**config.mk**
```make
export PLATFORM = asap7
export DESIGN_NAME = ps2_key_decoder
export DESIGN_NICKNAME = d
export VERILOG_FILES = /design/src/rtl/ps2_key_decoder.sv
export SDC_FILE = /design/constraint.sdc
export NUM_CORES = 1
export LEC_CHECK = 0
export ABC_AREA = 1
export BUFFER_PORTS_ARGS = -buffer_cell BUFx2_ASAP7_75t_R
export CORE_MARGIN = 1
export CORE_UTILIZATION = 25
export CORNER = BC
export DETAILED_ROUTE_END_ITERATION = 7
export GPL_TIMING_DRIVEN = 0
export PLACE_DENSITY_LB_ADDON = 0.08
export SLEW_MARGIN = 20
export SYNTH_ARGS = -nofsm -noshare
export SYNTH_HDL_FRONTEND = slang
export SYNTH_SLANG_ARGS = --single-unit
```
**constraint.sdc**
```tcl
# times in ps, capacitances in fF
create_clock -name clk_sys -period 199 [get_ports clk_sys]
set_input_delay 0 -clock clk_sys [delete_from_list [all_inputs] [get_ports clk_sys]]
set_output_delay 0 -clock clk_sys [all_outputs]
set_load 10 [all_outputs]
```
**src/rtl/ps2_key_decoder.sv**
```systemverilog
// PS/2 keyboard receiver: pin conditioning, frame FSM and scan-code decode into the 11-bit ps2_key event word.
// Optional macro PS2_TYPEMATIC_FILTER_EN suppresses typematic repeats of keys that are already held.
//
// state  | meaning
// IDLE   | waiting for a start bit (data low on a clock fall)
// DATA   | shifting in 8 data bits, LSB first
// PARITY | capturing the odd-parity bit
// STOP   | checking the stop bit and parity, then back to IDLE
module ps2_key_decoder #(
  parameter int FILT_LEN    = 8,
  parameter int TIMEOUT_CYC = 20000
) (
  input  logic        clk_sys,
  input  logic        reset_n,
  input  logic        ps2_clk,
  input  logic        ps2_data,
  output logic [10:0] ps2_key,
  output logic        frame_err
);

  localparam int FW = $clog2(FILT_LEN + 1);
  localparam int TW = $clog2(TIMEOUT_CYC + 1);

  typedef enum logic [1:0] {IDLE, DATA, PARITY, STOP} state_t;

  // index 0 is the clock pin, index 1 the data pin
  logic [1:0]    sync1, sync2, filt;
  logic [FW-1:0] fcnt [2];
  logic          filt_clk_d;
  logic          sample, data_bit;

  state_t        state_q, state_d;
  logic [2:0]    bit_cnt;
  logic [7:0]    shreg;
  logic          par_q;
  logic [TW-1:0] to_cnt;
  logic          timeout_hit, stop_ok, stop_bad;
  logic          byte_rdy, byte_bad;

  logic          ext, brk;
  logic [2:0]    skip;
  logic          emit, suppress;

  always_ff @(posedge clk_sys) begin
    if (!reset_n) begin
      sync1      <= 2'b11;
      sync2      <= 2'b11;
      filt       <= 2'b11;
      filt_clk_d <= 1'b1;
      for (int i = 0; i < 2; i++) fcnt[i] <= '0;
    end else begin
      sync1      <= {ps2_data, ps2_clk};
      sync2      <= sync1;
      filt_clk_d <= filt[0];
      for (int i = 0; i < 2; i++) begin
        if (sync2[i] == filt[i]) begin
          fcnt[i] <= '0;
        end else if (fcnt[i] == FW'(FILT_LEN - 1)) begin
          filt[i] <= sync2[i];
          fcnt[i] <= '0;
        end else begin
          fcnt[i] <= fcnt[i] + 1'b1;
        end
      end
    end
  end

  assign sample      = filt_clk_d & ~filt[0];
  assign data_bit    = filt[1];
  // a clock fall in the expiry cycle wins over the timeout
  assign timeout_hit = (state_q != IDLE) && !sample && (to_cnt == TW'(TIMEOUT_CYC - 1));

  always_comb begin
    state_d  = state_q;
    stop_ok  = 1'b0;
    stop_bad = 1'b0;
    if (timeout_hit) begin
      state_d = IDLE;
    end else if (sample) begin
      case (state_q)
        IDLE:    if (!data_bit) state_d = DATA;
        DATA:    if (bit_cnt == 3'd7) state_d = PARITY;
        PARITY:  state_d = STOP;
        STOP: begin
          state_d = IDLE;
          if (data_bit && (^{shreg, par_q})) stop_ok = 1'b1;
          else stop_bad = 1'b1;
        end
        default: state_d = IDLE;
      endcase
    end
  end

  always_ff @(posedge clk_sys) begin
    if (!reset_n) begin
      state_q  <= IDLE;
      bit_cnt  <= '0;
      shreg    <= '0;
      par_q    <= 1'b0;
      to_cnt   <= '0;
      byte_rdy <= 1'b0;
      byte_bad <= 1'b0;
    end else begin
      state_q  <= state_d;
      byte_rdy <= stop_ok;
      byte_bad <= stop_bad;
      if (state_q == IDLE || sample) to_cnt <= '0;
      else to_cnt <= to_cnt + 1'b1;
      if (sample) begin
        case (state_q)
          IDLE:    bit_cnt <= '0;
          DATA: begin
            shreg   <= {data_bit, shreg[7:1]};
            bit_cnt <= bit_cnt + 1'b1;
          end
          PARITY:  par_q <= data_bit;
          default: ;
        endcase
      end
    end
  end

  // a byte that survives prefix/skip/device-response filtering becomes a key event
  assign emit = byte_rdy && (skip == 3'd0)
             && !(shreg inside {8'hE0, 8'hE1, 8'hF0})
             && !(!ext && !brk && (shreg inside {8'h00, 8'hAA, 8'hEE, 8'hFA, 8'hFC, 8'hFD, 8'hFE, 8'hFF}));

`ifdef PS2_TYPEMATIC_FILTER_EN
  logic [511:0] held;
  assign suppress = !brk && held[{ext, shreg}];

  always_ff @(posedge clk_sys) begin
    if (!reset_n) held <= '0;
    else if (emit && !suppress) held[{ext, shreg}] <= !brk;
  end
`else
  assign suppress = 1'b0;
`endif

  always_ff @(posedge clk_sys) begin
    if (!reset_n) begin
      ps2_key   <= '0;
      frame_err <= 1'b0;
      ext       <= 1'b0;
      brk       <= 1'b0;
      skip      <= '0;
    end else begin
      frame_err <= byte_bad | timeout_hit;
      if (byte_bad || timeout_hit) begin
        ext  <= 1'b0;
        brk  <= 1'b0;
        skip <= '0;
      end else if (byte_rdy) begin
        if (skip != 3'd0) skip <= skip - 3'd1;
        else if (shreg == 8'hE1) skip <= 3'd7;
        else if (shreg == 8'hE0) ext <= 1'b1;
        else if (shreg == 8'hF0) brk <= 1'b1;
        else if (emit) begin
          if (!suppress) ps2_key <= {~ps2_key[10], ~brk, ext, shreg};
          ext <= 1'b0;
          brk <= 1'b0;
        end
      end
    end
  end

endmodule

```
== After elaboration in Yosys (flattened, before gate mapping) ==
Memories as Yosys holds them, arrays and structs flattened.
Cells that the tools add are included.

* Output and inout port bits: 12
* Logic and storage cells: 148
* Memory bits (writable): 8
* Bits in registers: 55
* Memories: 1
* Bits of input ports: 4

* Reduce and logical (&&, ||, !) cells: 41
* Bitwise operators: 21
* Eq/ne operators: 22
* Muxes and demuxes: 41
* Add/subtract/negate cells: 5

{| class="wikitable"
|+ Memory list
! memory !! words !! width !! rd ports !! clocked after Yosys merged registers in !! wr ports !! RTL line !! source
|-
| fcnt || 2 || 4 || 2 || 0 || 2 || 28 || <nowiki>logic [FW-1:0] fcnt [2];</nowiki>
|}

{| class="wikitable"
|+ Operators by type and width
! operator !! count
|-
| equality test 8 bit (second input constant) || 10
|-
| 2-to-1 mux 1 bit || 29
|-
| 2-to-1 mux 4 bit || 6
|-
| adder 15 x 1 -> 15 bit (second input constant) || 1
|-
| equality test 15 bit (second input constant) || 1
|-
| NOT 1 bit || 13
|-
| AND reduction 2 bit || 6
|-
| AND reduction 5 bit || 2
|-
| nonzero test 2 bit || 5
|-
| parity 9 bit || 1
|-
| adder 4 x 1 -> 4 bit (second input constant) || 2
|-
| equality test 4 x 3 -> 1 bit (second input constant) || 2
|-
| logical AND 1 bit || 8
|-
| logical NOT 8 bit || 1
|-
| one-hot mux 2 bit (4 select lines) || 1
|-
| nonzero test 8 bit || 1
|-
| bitwise OR 1 bit || 7
|-
| AND reduction 7 bit || 1
|-
| 2-to-1 mux 3 bit || 2
|-
| one-hot mux 3 bit (2 select lines) || 1
|-
| nonzero test 3 bit || 2
|-
| OR reduction 2 bit || 3
|-
| logical NOT 1 bit || 5
|-
| equality test 2 bit (second input constant) || 2
|-
| 14 further kinds || 18
|}

== Depth between registers and ports, before layout ==
Gate-level depths: netlist (run 1).

* Word-level depth: 8
* Mapped depth: 10

== Worst setup path before layout (run 1) ==
OpenSTA, ideal clock, no wires.

* Path kind: register -> register
* Start: register shreg[5]
* End: register ps2_key[9]
* Slack: 3.4 ps
* Cell stages (with the launch flop): 9
* Setup time: 15.1 ps
* Data arrival time: 180.5 ps
* Buffers on the path: 0
* Cell sequence: DFFHQNx1 NOR2x2 INVx4 NOR2x2 AOI21x1 NAND3x1 NOR2x2 AO21x1 NOR2x2

* Cells in the longest elaborated chain, start to end: 6
* Elaborated cells on any way between the ends: 22
* Those cells by class: 10 x eq/ne; 3 x bitwise; 9 x reduce/logical

{| class="wikitable"
|+ Ends and longest elaborated chain
! item !! RTL line !! source
|-
| start: declaration || 34 || <nowiki>logic [7:0] shreg;</nowiki>
|-
| start signal: assignment || 113 || <nowiki>shreg <= {data_bit, shreg[7:1]};</nowiki>
|-
| equality test 8 bit (tied with other cells) || 126 || <nowiki>&& !(!ext && !brk && (shreg inside {8'h00, 8'hAA, 8'hEE, 8'hFA, 8'hFC, 8'hFD, 8'hFE, 8'hFF}));</nowiki>
|-
| nonzero test 8 bit / nonzero test 3 bit (equally long branches) || 126, 125 ||
|-
| logical AND 1 bit / logical NOT 1 bit (equally long branches) || 126, 125 ||
|-
| logical NOT 1 bit / logical AND 1 bit (equally long branches) || 126, 125 ||
|-
| logical AND 1 bit || 126 ||
|-
| AND reduction 7 bit (no source line) (*) || n/a ||
|-
| end signal: assignment || 159 || <nowiki>if (!suppress) ps2_key <= {~ps2_key[10], ~brk, ext, shreg};</nowiki>
|-
| end: declaration || 17 || <nowiki>output logic [10:0] ps2_key,</nowiki>
|}

Every way passes the cells marked *; elsewhere a longest branch is shown, timed or not.
A chain may end at the register's enable or synchronous reset.

== Final worst setup path (run 1) ==
* Start: register shreg[0]
* End: register ps2_key[7]

The elaborated chain is that of the path after synthesis.

==> results of run 1 <==
flip-flops by register name (all words and copies together), names as in the netlist, 2 cells and up:
register / flops
to_cnt: 15
sync1: 2
skip: 3
sync2: 2
fcnt: 8
state_q: 2
filt: 2
bit_cnt: 3
ps2_key: 11
shreg: 8
worst max-delay path: cells and delay by family (launching register included):
kind	cells	cell delay (ps)
compound gates	2	28
buf+inv	3	49
flops	1	47
simple gates	5	53
area by class of cell:
class	count	area (sq um)	area share, %
inverter	63	2.90	5.17
multi-input combinational	232	25.1	44.7
sequential	63	18.5	33.0
timing repair buffer	47	3.94	7.01
tap	100	2.92	5.19
buffer	8	1.20	2.13
clock buffer	13	1.57	2.81
how the worst max path moves through the flow:
stage | startpoint | endpoint | slack, ps | cells after the start
2_1_floorplan | shreg[5]$_SDFFE_PN0P_ | ps2_key[9]$_SDFFE_PN0P_ | 3 | 8
3_3_place_gp | filt[0]$_SDFFE_PN1P_ | ps2_key[9]$_SDFFE_PN0P_ | -13 | 8
3_5_place_dp | filt[0]$_SDFFE_PN1P_ | ps2_key[9]$_SDFFE_PN0P_ | -13 | 8
4_1_cts | shreg[5]$_SDFFE_PN0P_ | ps2_key[2]$_SDFFE_PN0P_ | 0.8 | 10
5_1_grt | shreg[0]$_SDFFE_PN0P_ | ps2_key[7]$_SDFFE_PN0P_ | -3 | 10
6_report | shreg[0]$_SDFFE_PN0P_ | ps2_key[7]$_SDFFE_PN0P_ | 6 | 10
power by group through the flow:
stage	clock network (W)	logic [W]	registers (W)
2_1_floorplan	0	0.0000139	0.000496
3_3_place_gp	0	0.0000182	0.000496
3_5_place_dp	0	0.0000182	0.000496
4_1_cts	0.000372	0.0000216	0.000479
5_1_grt	0.000387	0.0000231	0.000479
6_report	0.000363	0.0000215	0.000479
routing by layer:
layer,vias up,share of wire (%),GRT usage (%)
M1,1268,-,-
M2,1508,46,9.67
M3,41,47,7.86
M4,16,4.0,1.41
M5,0,2.8,1.99
M6,0,0,0
M7,-,0,0
kinds of logic after synthesis:
family	Yosys count	synth area share (%)
compound gates	79	18.0
flops	63	38.8
simple gates	142	30.9
buf+inv	71	8.56
xor+xnor	11	3.73
cells in the final DEF (no fill, tap or decap), drive strengths merged, types with 4 or more instances in the layout:
cell,Yosys,layout
AND2,6,6
AND3,15,15
AO21,16,16
AOI21,19,19
BUF,8,68
DFFHQN,63,63
INV,63,63
NAND2,49,49
NAND3,15,15
NOR2,46,46
OA21,24,24
OAI21,14,14
OR2,4,4
XNOR2,4,4
XOR2,7,7
timing repair:
action / 4_1_cts / 5_1_grt
gates resized for setup: 8 / 9
endpoints found under the hold margin: 7 / 1
endpoints found under the setup margin: 12 / 13
gates cloned: 0 / 1
pin swaps: 2 / 15
hold buffers: 8 / 1
setup buffers: 10 / 12
through the flow:
stage | util, % | worst slack [ps] | TNS [ps]
global placement | 27.7 | -12.9 | -135
floorplan | - | 3.37 | 0
global route | 30.3 | -3.37 | -17.5
CTS | 29.5 | 0.755 | 0
finish | 30.3 | 5.69 | 0
detailed placement | 27.7 | -13.2 | -137
==> metrics.md, run 1 <==
| Metric | Value |
|---|---|
| Setup Skew | `2.54 ps` |
| Crit start category | `flop` |
| Tot Pwr | `0.000864 W` |
| Synth Flop Type | `DFFHQNx1` |
| Final ANT Viol Nets | `0` |
| Combinational share of power | `2.5%` |
| Starting Density | `25.6%` |
| Synthesized cell area | `47.4 sq um` |
| Netlist cell types | `31` |
| First-pass GRT wire length | `1320 um` |
| Switching Power | `0.000183 W` |
| Sequential-to-total area share from yosys stat | `38.8%` |
| Fmax | `5170 MHz` |
| Worst reg2reg endpoint | `ps2_key[7]$_SDFFE_PN0P_` |
| R2R Setup Slk | `6 ps` |
| Area share of the largest cell type after synthesis | `38.8%` |
| Clock-pin slew on the worst setup and hold paths | `16 ps` |
| Skew-Pair Late Insertion Delay | `46 ps` |
| Worst VDD drop | `3.34 mV` |
| M3 wire length | `374 um` |
| Maximum number of pins on one net before global-route repair | `11` |
| Worst hold endpoint | `frame_err$_SDFF_PN0_` |
| Synth top area cells | `DFFHQNx1 (39%), NAND2x1 (7.8%), NOR2x1 (7.2%)` |
| Syn avg cell area | `0.129 sq um` |
| Die area | `248 sq um` |
| ANT cells | `0` |
| Layout Cells excl Fill | `526` |
| Worst hold path startpoint | `reset_n` |
| Clock Sinks | `63` |
| Kind of end point of the critical path | `flop` |
| Final setup vio count | `0` |
| M2 WL | `361 um` |
| Synth Warn # | `1` |
| Final Cycle Share | `97.1%` |
| Crit path time final | `193 ps` |
| Slowest library cell on the worst path | `DFFHQNx1` |
| FF-to-FF Start | `shreg[0]$_SDFFE_PN0P_` |
| RSZ-0062 raised after global routing | `yes` |
| Syn Inst Count | `366` |
| # IOs | `16` |
| Flop pwr share | `55.4%` |
| CTS H-tree lvls | `3` |
| Area growth from synthesis to layout | `18.5%` |
| Reg2reg path depth | `10` |
| Placed Cells | `481` |
| Syn nets | `370` |
| Residual DRC | `0` |
| Actual slew at the worst max-slew pin | `54.6 ps` |
| Top-count cell post-synth | `DFFHQNx1` |
| Critical path type | `flop to flop` |
| Register bit total from synthesis | `63` |
| Post-synth top cells | `DFFHQNx1 (63), INVx1 (58), NAND2x1 (42)` |
| M4 wire len | `32 um` |
| Std cell rows | `50` |
| Post-DP HPWL | `577 um` |
| Design area | `56.1 sq um` |
| # Max-Cap Violations | `0` |
| Detailed Route WL | `791 um` |
| Final hold violations | `0` |
| Biggest area consumer among synthesized cells | `DFFHQNx1` |
| Die width | `15.8 um` |
| Max FO, Critical Path | `8` |
| Dpl cell area | `51.4 sq um` |
| Max-slew violation count | `0` |
| Initial DRT Pass Iterations | `2` |
| Layout filler cell count | `891` |
| Routability cong. | `0.507` |
| Total Routing Usage GR | `4.26%` |
| Hold Crit Class | `input pin to flop` |
| Clock Tree Root | `BUFx4` |
| Leakage | `38.3 nW` |
| Core ar. | `185 sq um` |
| Pint | `0.000681 W` |
| Total grt overflow | `0` |
| CTS buffer count | `9` |
| Arrival @ worst endpoint | `228 ps` |
| Net Sw Frac | `21.2%` |
| Chip height | `15.8 um` |
| Worst Path Required | `234 ps` |
| Pwr dens | `15400 mW/mm^2` |
| Asr flop ratio synth | `0%` |
| Wire per inst | `1.50 um` |
| Drt initial violations | `37` |
| # nets final | `428` |
| Port buffer count | `15` |
| Vias in the first global route | `2800` |
| Clock power frac | `42.1%` |
| CP Cell Sequence | `INVx2 > NAND2x2 > NOR2x1 > AOI21x1 > BUFx3 > NAND3x1 > NOR2x2 > BUFx6f > NAND3x1 > AOI21x1` |
| Max incr delay on CP | `47 ps` |
| CTS tree | `done` |
| Routed via count | `2833` |
| WHS | `2.64 ps` |
| Vias per inst | `5.39` |
| Status | `complete, no violations` |
| Max_slew headroom | `82.9%` |
| Share of cells above drive strength 1 | `34.7%` |
| Clock tree buffer depth | `2` |
| Hold-critical path depth | `4` |
Power figures use the tool's default switching activity.
==> run 2: changes to the inputs <==
clock period = 160 ps   (was 199 ps; I/O delays follow)
==> metrics.md, run 2 (synthesis gave the netlist of run 1 again) <==
| Metric | Value |
|---|---|
| Status | `finished, violations left` |
| Failing checks | `negative setup slack` |
| Std cell rows | `50 (unchanged)` |
| Finished Core Util | `32.6% (+2.3 points)` |
| Routability cong. | `0.509 (+0.47%)` |
| Starting Density | `25.6% (unchanged)` |
| Worst VDD drop | `4.08 mV (+22%)` |
| Post-DP HPWL | `590 um (+2.2%)` |
| Critical path type | `flop to flop` |
| Initial DRT Pass Iterations | `2 (unchanged)` |
| Final ANT Viol Nets | `0 (unchanged)` |
| ANT cells | `0 (unchanged)` |
| Switching Power | `0.000238 W (+30%)` |
| Leakage | `44.5 nW (+16%)` |
| Fmax | `5230 MHz (+1.0%)` |
| Combinational share of power | `2.4% (about the same)` |
| Clock Sinks | `63 (unchanged)` |
| # IOs | `16 (unchanged)` |
| Max FFs per register | `15 (unchanged)` |
| Routed via count | `3030 (+7.0%)` |
| CTS H-tree lvls | `3 (unchanged)` |
| Final setup vio count | `25 (+25)` |
| Skew-Pair Late Insertion Delay | `47 ps (about the same)` |
| # Max-Cap Violations | `0 (unchanged)` |
| Port buffer count | `15 (unchanged)` |
| CTS tree | `done` |
| # nets final | `457 (+6.8%)` |
| Total Routing Usage GR | `4.46% (+0.20 points)` |
| Total grt overflow | `0 (unchanged)` |
| Pint | `0.000899 W (+32%)` |
| Flop pwr share | `52.4% (-3.0 points)` |
| Die width | `15.8 um (unchanged)` |
| Clock power frac | `45.2% (+3.1 points)` |
| Net Sw Frac | `21.0% (-0.28 points)` |
| Max FO, Critical Path | `8 (unchanged)` |
| Pwr dens | `18800 mW/mm^2 (+22%)` |
| CTS buffer count | `9 (unchanged)` |
| Max-slew violation count | `0 (unchanged)` |
| Placed Cells | `481 (unchanged)` |
| Clock tree buffer depth | `2 (unchanged)` |
| Most frequent cells in the layout | `DFFHQNx1 (53), INVx1 (51), BUFx3 (43), NOR2x1 (37), NAND2x1 (34)` |
| Area growth from synthesis to layout | `27.4%` |
| Clock Tree Root | `BUFx4` |
| Kind of end point of the critical path | `flop` |
| Drt initial violations | `37 (unchanged)` |
| Detailed Route WL | `828 um (+4.7%)` |
| RSZ-0062 raised after global routing | `yes` |
| Residual DRC | `0 (unchanged)` |
| Clock-pin slew on the worst setup and hold paths | `15 ps (about the same)` |
| Commonest non-fill, non-tap cell in the layout | `DFFHQNx1` |
| Largest Register | `to_cnt` |
| Maximum number of pins on one net before global-route repair | `11 (unchanged)` |
| First-pass GRT wire length | `1380 um (+4.5%)` |
| Vias in the first global route | `2935 (+4.8%)` |
| Hold Crit Class | `input pin to flop` |
| Vias per inst | `5.43 (+0.82%)` |
| Wire per inst | `1.48 um (-1.3%)` |
| Max_slew headroom | `83.3% (+0.32 points)` |
| Actual slew at the worst max-slew pin | `53.6 ps (-1.03 ps)` |
| Share of cells above drive strength 1 | `43.0% (+8.3 points)` |
| Biggest regs | `to_cnt: 15 flops, ps2_key: 11 flops` |
| Final hold violations | `0 (unchanged)` |
| Final Cycle Share | `120% (+22 points)` |
| Arrival @ worst endpoint | `226 ps (-2 ps)` |
| Chip height | `15.8 um (unchanged)` |
| Crit path time final | `191 ps (-1.99 ps)` |
| Crit start category | `flop` |
| Die area | `248 sq um (unchanged)` |
| Worst Path Required | `195 ps (-39 ps)` |
| Setup Skew | `2.85 ps (+0.309 ps)` |
| Final WS setup | `-31.3 ps (-37.0 ps)` |
| Core ar. | `185 sq um (unchanged)` |
| Layout Cells excl Fill | `558 (+6.1%)` |
## run 2: cell types whose count changed in the layout (fill, tap and decap cells not counted), moves of 2 or more
cell     change
BUFx3       +22
BUFx6f       +7
INVx1        -6
INVx2        +4
INVx3        +2
NAND2x1      -5
NAND2x2      +5
NOR2x1       -2
NOR2x2       +2
## run 2: final cells by class
| cell class | instances | area [sq um] |
|---|---|---|
| Fill cell | 930 | 125 |
| Clock buffer | 15 | 1.88 |
| Multi-Input combinational cell | 232 | 25.8 |
| Timing Repair Buffer | 76 | 6.85 |
| Buffer | 8 | 1.27 |
| Clock inverter | 1 | 0.0729 |
| Sequential cell | 63 | 18.5 |
| Tap cell | 100 | 2.92 |
| Inverter | 63 | 3.03 |
## run 2: path summary, 6_finish.rpt
path	startpoint	end	slack [ps]	cells past startpoint
setup / recovery	shreg[0]$_SDFFE_PN0P_	ps2_key[5]$_SDFFE_PN0P_	-31	10
setup reg to reg	shreg[0]$_SDFFE_PN0P_	ps2_key[5]$_SDFFE_PN0P_	-31	10
hold / removal	reset_n	frame_err$_SDFF_PN0_	3	4
hold reg to reg	sync1[1]$_SDFF_PN1_	sync2[1]$_SDFF_PN1_	31	1
## run 2: through the flow
stage	hold WS, ps	instance area (sq um)	TNS (ps)	power (W)	worst slack (ps)
2_1_floorplan	5.24	47.5	-541	0.000634	-34.0
3_3_place_gp	17.0	51.5	-983	0.000639	-52.1
3_5_place_dp	17.1	51.5	-989	0.000639	-53.0
4_1_cts	1.24	58.7	-502	0.00115	-31.2
5_1_grt	1.03	60.3	-688	0.00117	-40.6
6_report	2.99	60.3	-480	0.00114	-31.3
## run 2: repair_timing
action,in CTS,in global routing
setup buffers,39,15
hold endpoints to repair,7,0
setup endpoints to repair,42,34
pin swaps,30,16
cloned,1,0
resized for setup,28,12
hold buffers,9,0
## run 2: power groups by stage
stage | Sequential [W] | Combinational, W | Clock [W]
detailed placement | 0.000617 | 0.0000227 | 0
global placement | 0.000617 | 0.0000226 | 0
finish | 0.000595 | 0.0000271 | 0.000514
CTS | 0.000595 | 0.0000279 | 0.000530
global route | 0.000595 | 0.0000293 | 0.000547
floorplan | 0.000617 | 0.0000173 | 0
## run 2: critical path, stage by stage (launching register included)
cell      delay (ps)
DFFHQNx1          47
INVx2              9
NAND2x1           13
NOR2x1            12
AOI21x1           20
BUFx3             20
NAND3x2            8
NOR2x2            11
BUFx6f            18
NAND3x1            9
AOI21x1            9
## run 2: layer usage
| metal | track usage, % | wire (um) | up-vias |
|---|---|---|---|
| M1 | - | - | 1328 |
| M2 | 9.76 | 373 | 1634 |
| M3 | 8.68 | 399 | 50 |
| M4 | 1.45 | 32 | 18 |
| M5 | 1.91 | 23 | 0 |
| M6 | 0 | 0 | 0 |
| M7 | 0 | 0 | - |
==> run 3: changes to the inputs <==
clock period = 230 ps   (was 160 ps; I/O delays follow)
==> metrics.md, run 3 (synthesis gave the netlist of run 1 again) <==
| Metric | Value |
|---|---|
| Pint | `0.000589 W (-34%)` |
| Initial DRT Pass Iterations | `2 (unchanged)` |
| Total Routing Usage GR | `4.21% (-0.25 points)` |
| Maximum number of pins on one net before global-route repair | `11 (unchanged)` |
| Critical path type | `flop to flop` |
| Slowest library cell on the worst path | `DFFHQNx1` |
| CTS buffer count | `9 (unchanged)` |
| Crit start category | `flop` |
| Std cell rows | `50 (unchanged)` |
| Fmax | `4810 MHz (-7.9%)` |
| Max incr delay on CP | `51 ps (+4 ps)` |
| Final ANT Viol Nets | `0 (unchanged)` |
| Hold Crit Class | `input pin to flop` |
| Post-DP HPWL | `577 um (-2.2%)` |
| Max-slew violation count | `0 (unchanged)` |
| Vias per inst | `5.49 (+1.0%)` |
| Wire per inst | `1.52 um (+2.8%)` |
| Crit path top cell by count | `NAND2x2` |
| Worst hold path startpoint | `reset_n` |
| ANT cells | `0 (unchanged)` |
| Max FO, Critical Path | `10 (+2)` |
| Clock tree buffer depth | `2 (unchanged)` |
| Residual DRC | `0 (unchanged)` |
| RSZ-0062 raised after global routing | `no` |
| Starting Density | `25.6% (unchanged)` |
| Biggest regs | `to_cnt: 15 flops, ps2_key: 11 flops` |
| Setup Skew | `2.53 ps (-0.319 ps)` |
| Core ar. | `185 sq um (unchanged)` |
| Net Sw Frac | `21.2% (+0.21 points)` |
| Layout filler cell count | `880 (-5.4%)` |
| Kind of end point of the critical path | `flop` |
| Clock Tree Root | `BUFx4` |
| Max FFs per register | `15 (unchanged)` |
| Worst VDD drop | `2.88 mV (-30%)` |
| Status | `complete, no violations` |
| CP Cell Sequence | `INVx2 > NAND2x2 > NOR2x2 > AOI21x1 > NAND2x2 > NOR2x2 > NAND2x2 > BUFx12f > OAI21x1 > AOI21x1` |
| Largest Register | `to_cnt` |
| First-pass GRT wire length | `1300 um (-5.7%)` |
| Clock power frac | `42.0% (-3.2 points)` |
| Place WS | `17.8 ps (+70.8 ps)` |
| Max_slew headroom | `82.5% (-0.76 points)` |
| Leakage | `33.9 nW (-24%)` |
| Finished Core Util | `28.9% (-3.6 points)` |
| Most frequent cells in the layout | `DFFHQNx1 (63), INVx1 (58), NAND2x1 (42), NOR2x1 (39), BUFx2 (29)` |
| M2 WL | `355 um (-4.8%)` |
| Chip height | `15.8 um (unchanged)` |
| Clock Sinks | `63 (unchanged)` |
| # Max-Cap Violations | `0 (unchanged)` |
| Final hold violations | `0 (unchanged)` |
| Clock-pin slew on the worst setup and hold paths | `15 ps (about the same)` |
| Worst Path Required | `265 ps (+70 ps)` |
| M4 wire len | `31 um (-3.1%)` |
| Final setup vio count | `0 (-100%)` |
| Actual slew at the worst max-slew pin | `56.0 ps (+2.42 ps)` |
| # nets final | `405 (-11%)` |
| Flop pwr share | `55.5% (+3.1 points)` |
| Die area | `248 sq um (unchanged)` |
| Setup tns final | `0 ps (+480 ps)` |
| Die width | `15.8 um (unchanged)` |
| Drt initial violations | `31 (-16%)` |
| Design area | `53.6 sq um (-11%)` |
| Commonest non-fill, non-tap cell in the layout | `DFFHQNx1` |
| Dpl cell area | `51.4 sq um (-0.25%)` |
| Routability cong. | `0.507 (-0.47%)` |
| Combinational share of power | `2.5% (about the same)` |
| Final WS setup | `22.2 ps (+53.5 ps)` |
| Switching Power | `0.000158 W (-34%)` |
| Share of cells above drive strength 1 | `27.8% (-15 points)` |
| Pwr dens | `13900 mW/mm^2 (-26%)` |
| Routed via count | `2760 (-8.9%)` |
| Vias in the first global route | `2742 (-6.6%)` |
| Detailed Route WL | `767 um (-7.4%)` |
| # IOs | `16 (unchanged)` |
| Area growth from synthesis to layout | `13.2%` |
| CTS tree | `done` |
| Port buffer count | `15 (unchanged)` |
| Final Cycle Share | `90.3% (-29 points)` |
| Critical Path Source | `shreg[6]$_SDFFE_PN0P_` |
| M3 wire length | `358 um (-10%)` |
| CTS H-tree lvls | `3 (unchanged)` |
| FF-to-FF Start | `shreg[6]$_SDFFE_PN0P_` |
| Arrival @ worst endpoint | `243 ps (+16 ps)` |
| Skew-Pair Late Insertion Delay | `46 ps (about the same)` |
| Crit path time final | `208 ps (+16.5 ps)` |
| Post-CTS Resized | `0 (-100%)` |
| Total grt overflow | `0 (unchanged)` |
==> run 3: changes by cell type in the layout (fill, tap and decap cells not counted), sizes merged <==
cell  previous run  this run
BUF             99        45
INV             64        63
==> run 3: timing repair <==
| action | in CTS | in global routing |
|---|---|---|
| setup buffers | 0 | 0 |
| hold buffers | 8 | 1 |
| endpoints found under the hold margin | 7 | 1 |
==> run 3: power by group through the flow <==
stage / clock network (W) / logic, W / registers, W
after global placement: 0 / 0.0000157 / 0.000429
after global routing: 0.000335 / 0.0000200 / 0.000414
after CTS: 0.000322 / 0.0000187 / 0.000414
after floorplan: 0 / 0.0000121 / 0.000429
after detailed placement: 0 / 0.0000158 / 0.000429
final: 0.000314 / 0.0000186 / 0.000415
==> run 3: critical path: cells and delay by family, from the launching register on <==
| family | cells | cell delay [ps] |
|---|---|---|
| and+or+nand+nor | 5 | 66 |
| DFF | 1 | 51 |
| buffers and inverters | 2 | 38 |
| AOI/OAI and AO/OA | 3 | 37 |
==> run 3: area by class of cell <==
type / instances / area, sq um / share of cell area (%)
Multi-Input combinational cell: 232 / 24.9 / 46.5
Buffer: 8 / 1.20 / 2.23
Timing Repair Buffer: 24 / 1.75 / 3.26
Sequential cell: 63 / 18.4 / 34.3
Tap cell: 100 / 2.92 / 5.44
Inverter: 63 / 2.86 / 5.33
Clock buffer: 13 / 1.57 / 2.94
==> run 3: per-layer routing <==
metal  vias up  GRT usage, %
M5           2          1.99
M3          35          7.72
M6           0             0
M7           -             0
M4          15          1.41
M2        1486          9.56
M1        1222             -
==> run 3: final timing paths <==
| kind | to | slack (ps) | cells past startpoint |
|---|---|---|---|
| max | ps2_key[4]$_SDFFE_PN0P_ | 22 | 10 |
| min reg2reg | sync2[0]$_SDFF_PN1_ | 31 | 1 |
| min | frame_err$_SDFF_PN0_ | 2 | 4 |
| max reg2reg | ps2_key[4]$_SDFFE_PN0P_ | 22 | 10 |
==> run 3: metrics by stage <==
| stage | cells | power [W] | hold WS (ps) |
|---|---|---|---|
| finish | 503 | 0.000747 | 1.88 |
| global route | 503 | 0.000769 | 1.57 |
| global placement | 481 | 0.000445 | 16.8 |
| CTS | 502 | 0.000755 | 0.505 |
| detailed placement | 481 | 0.000445 | 17.0 |
| floorplan | 366 | 0.000441 | 5.24 |
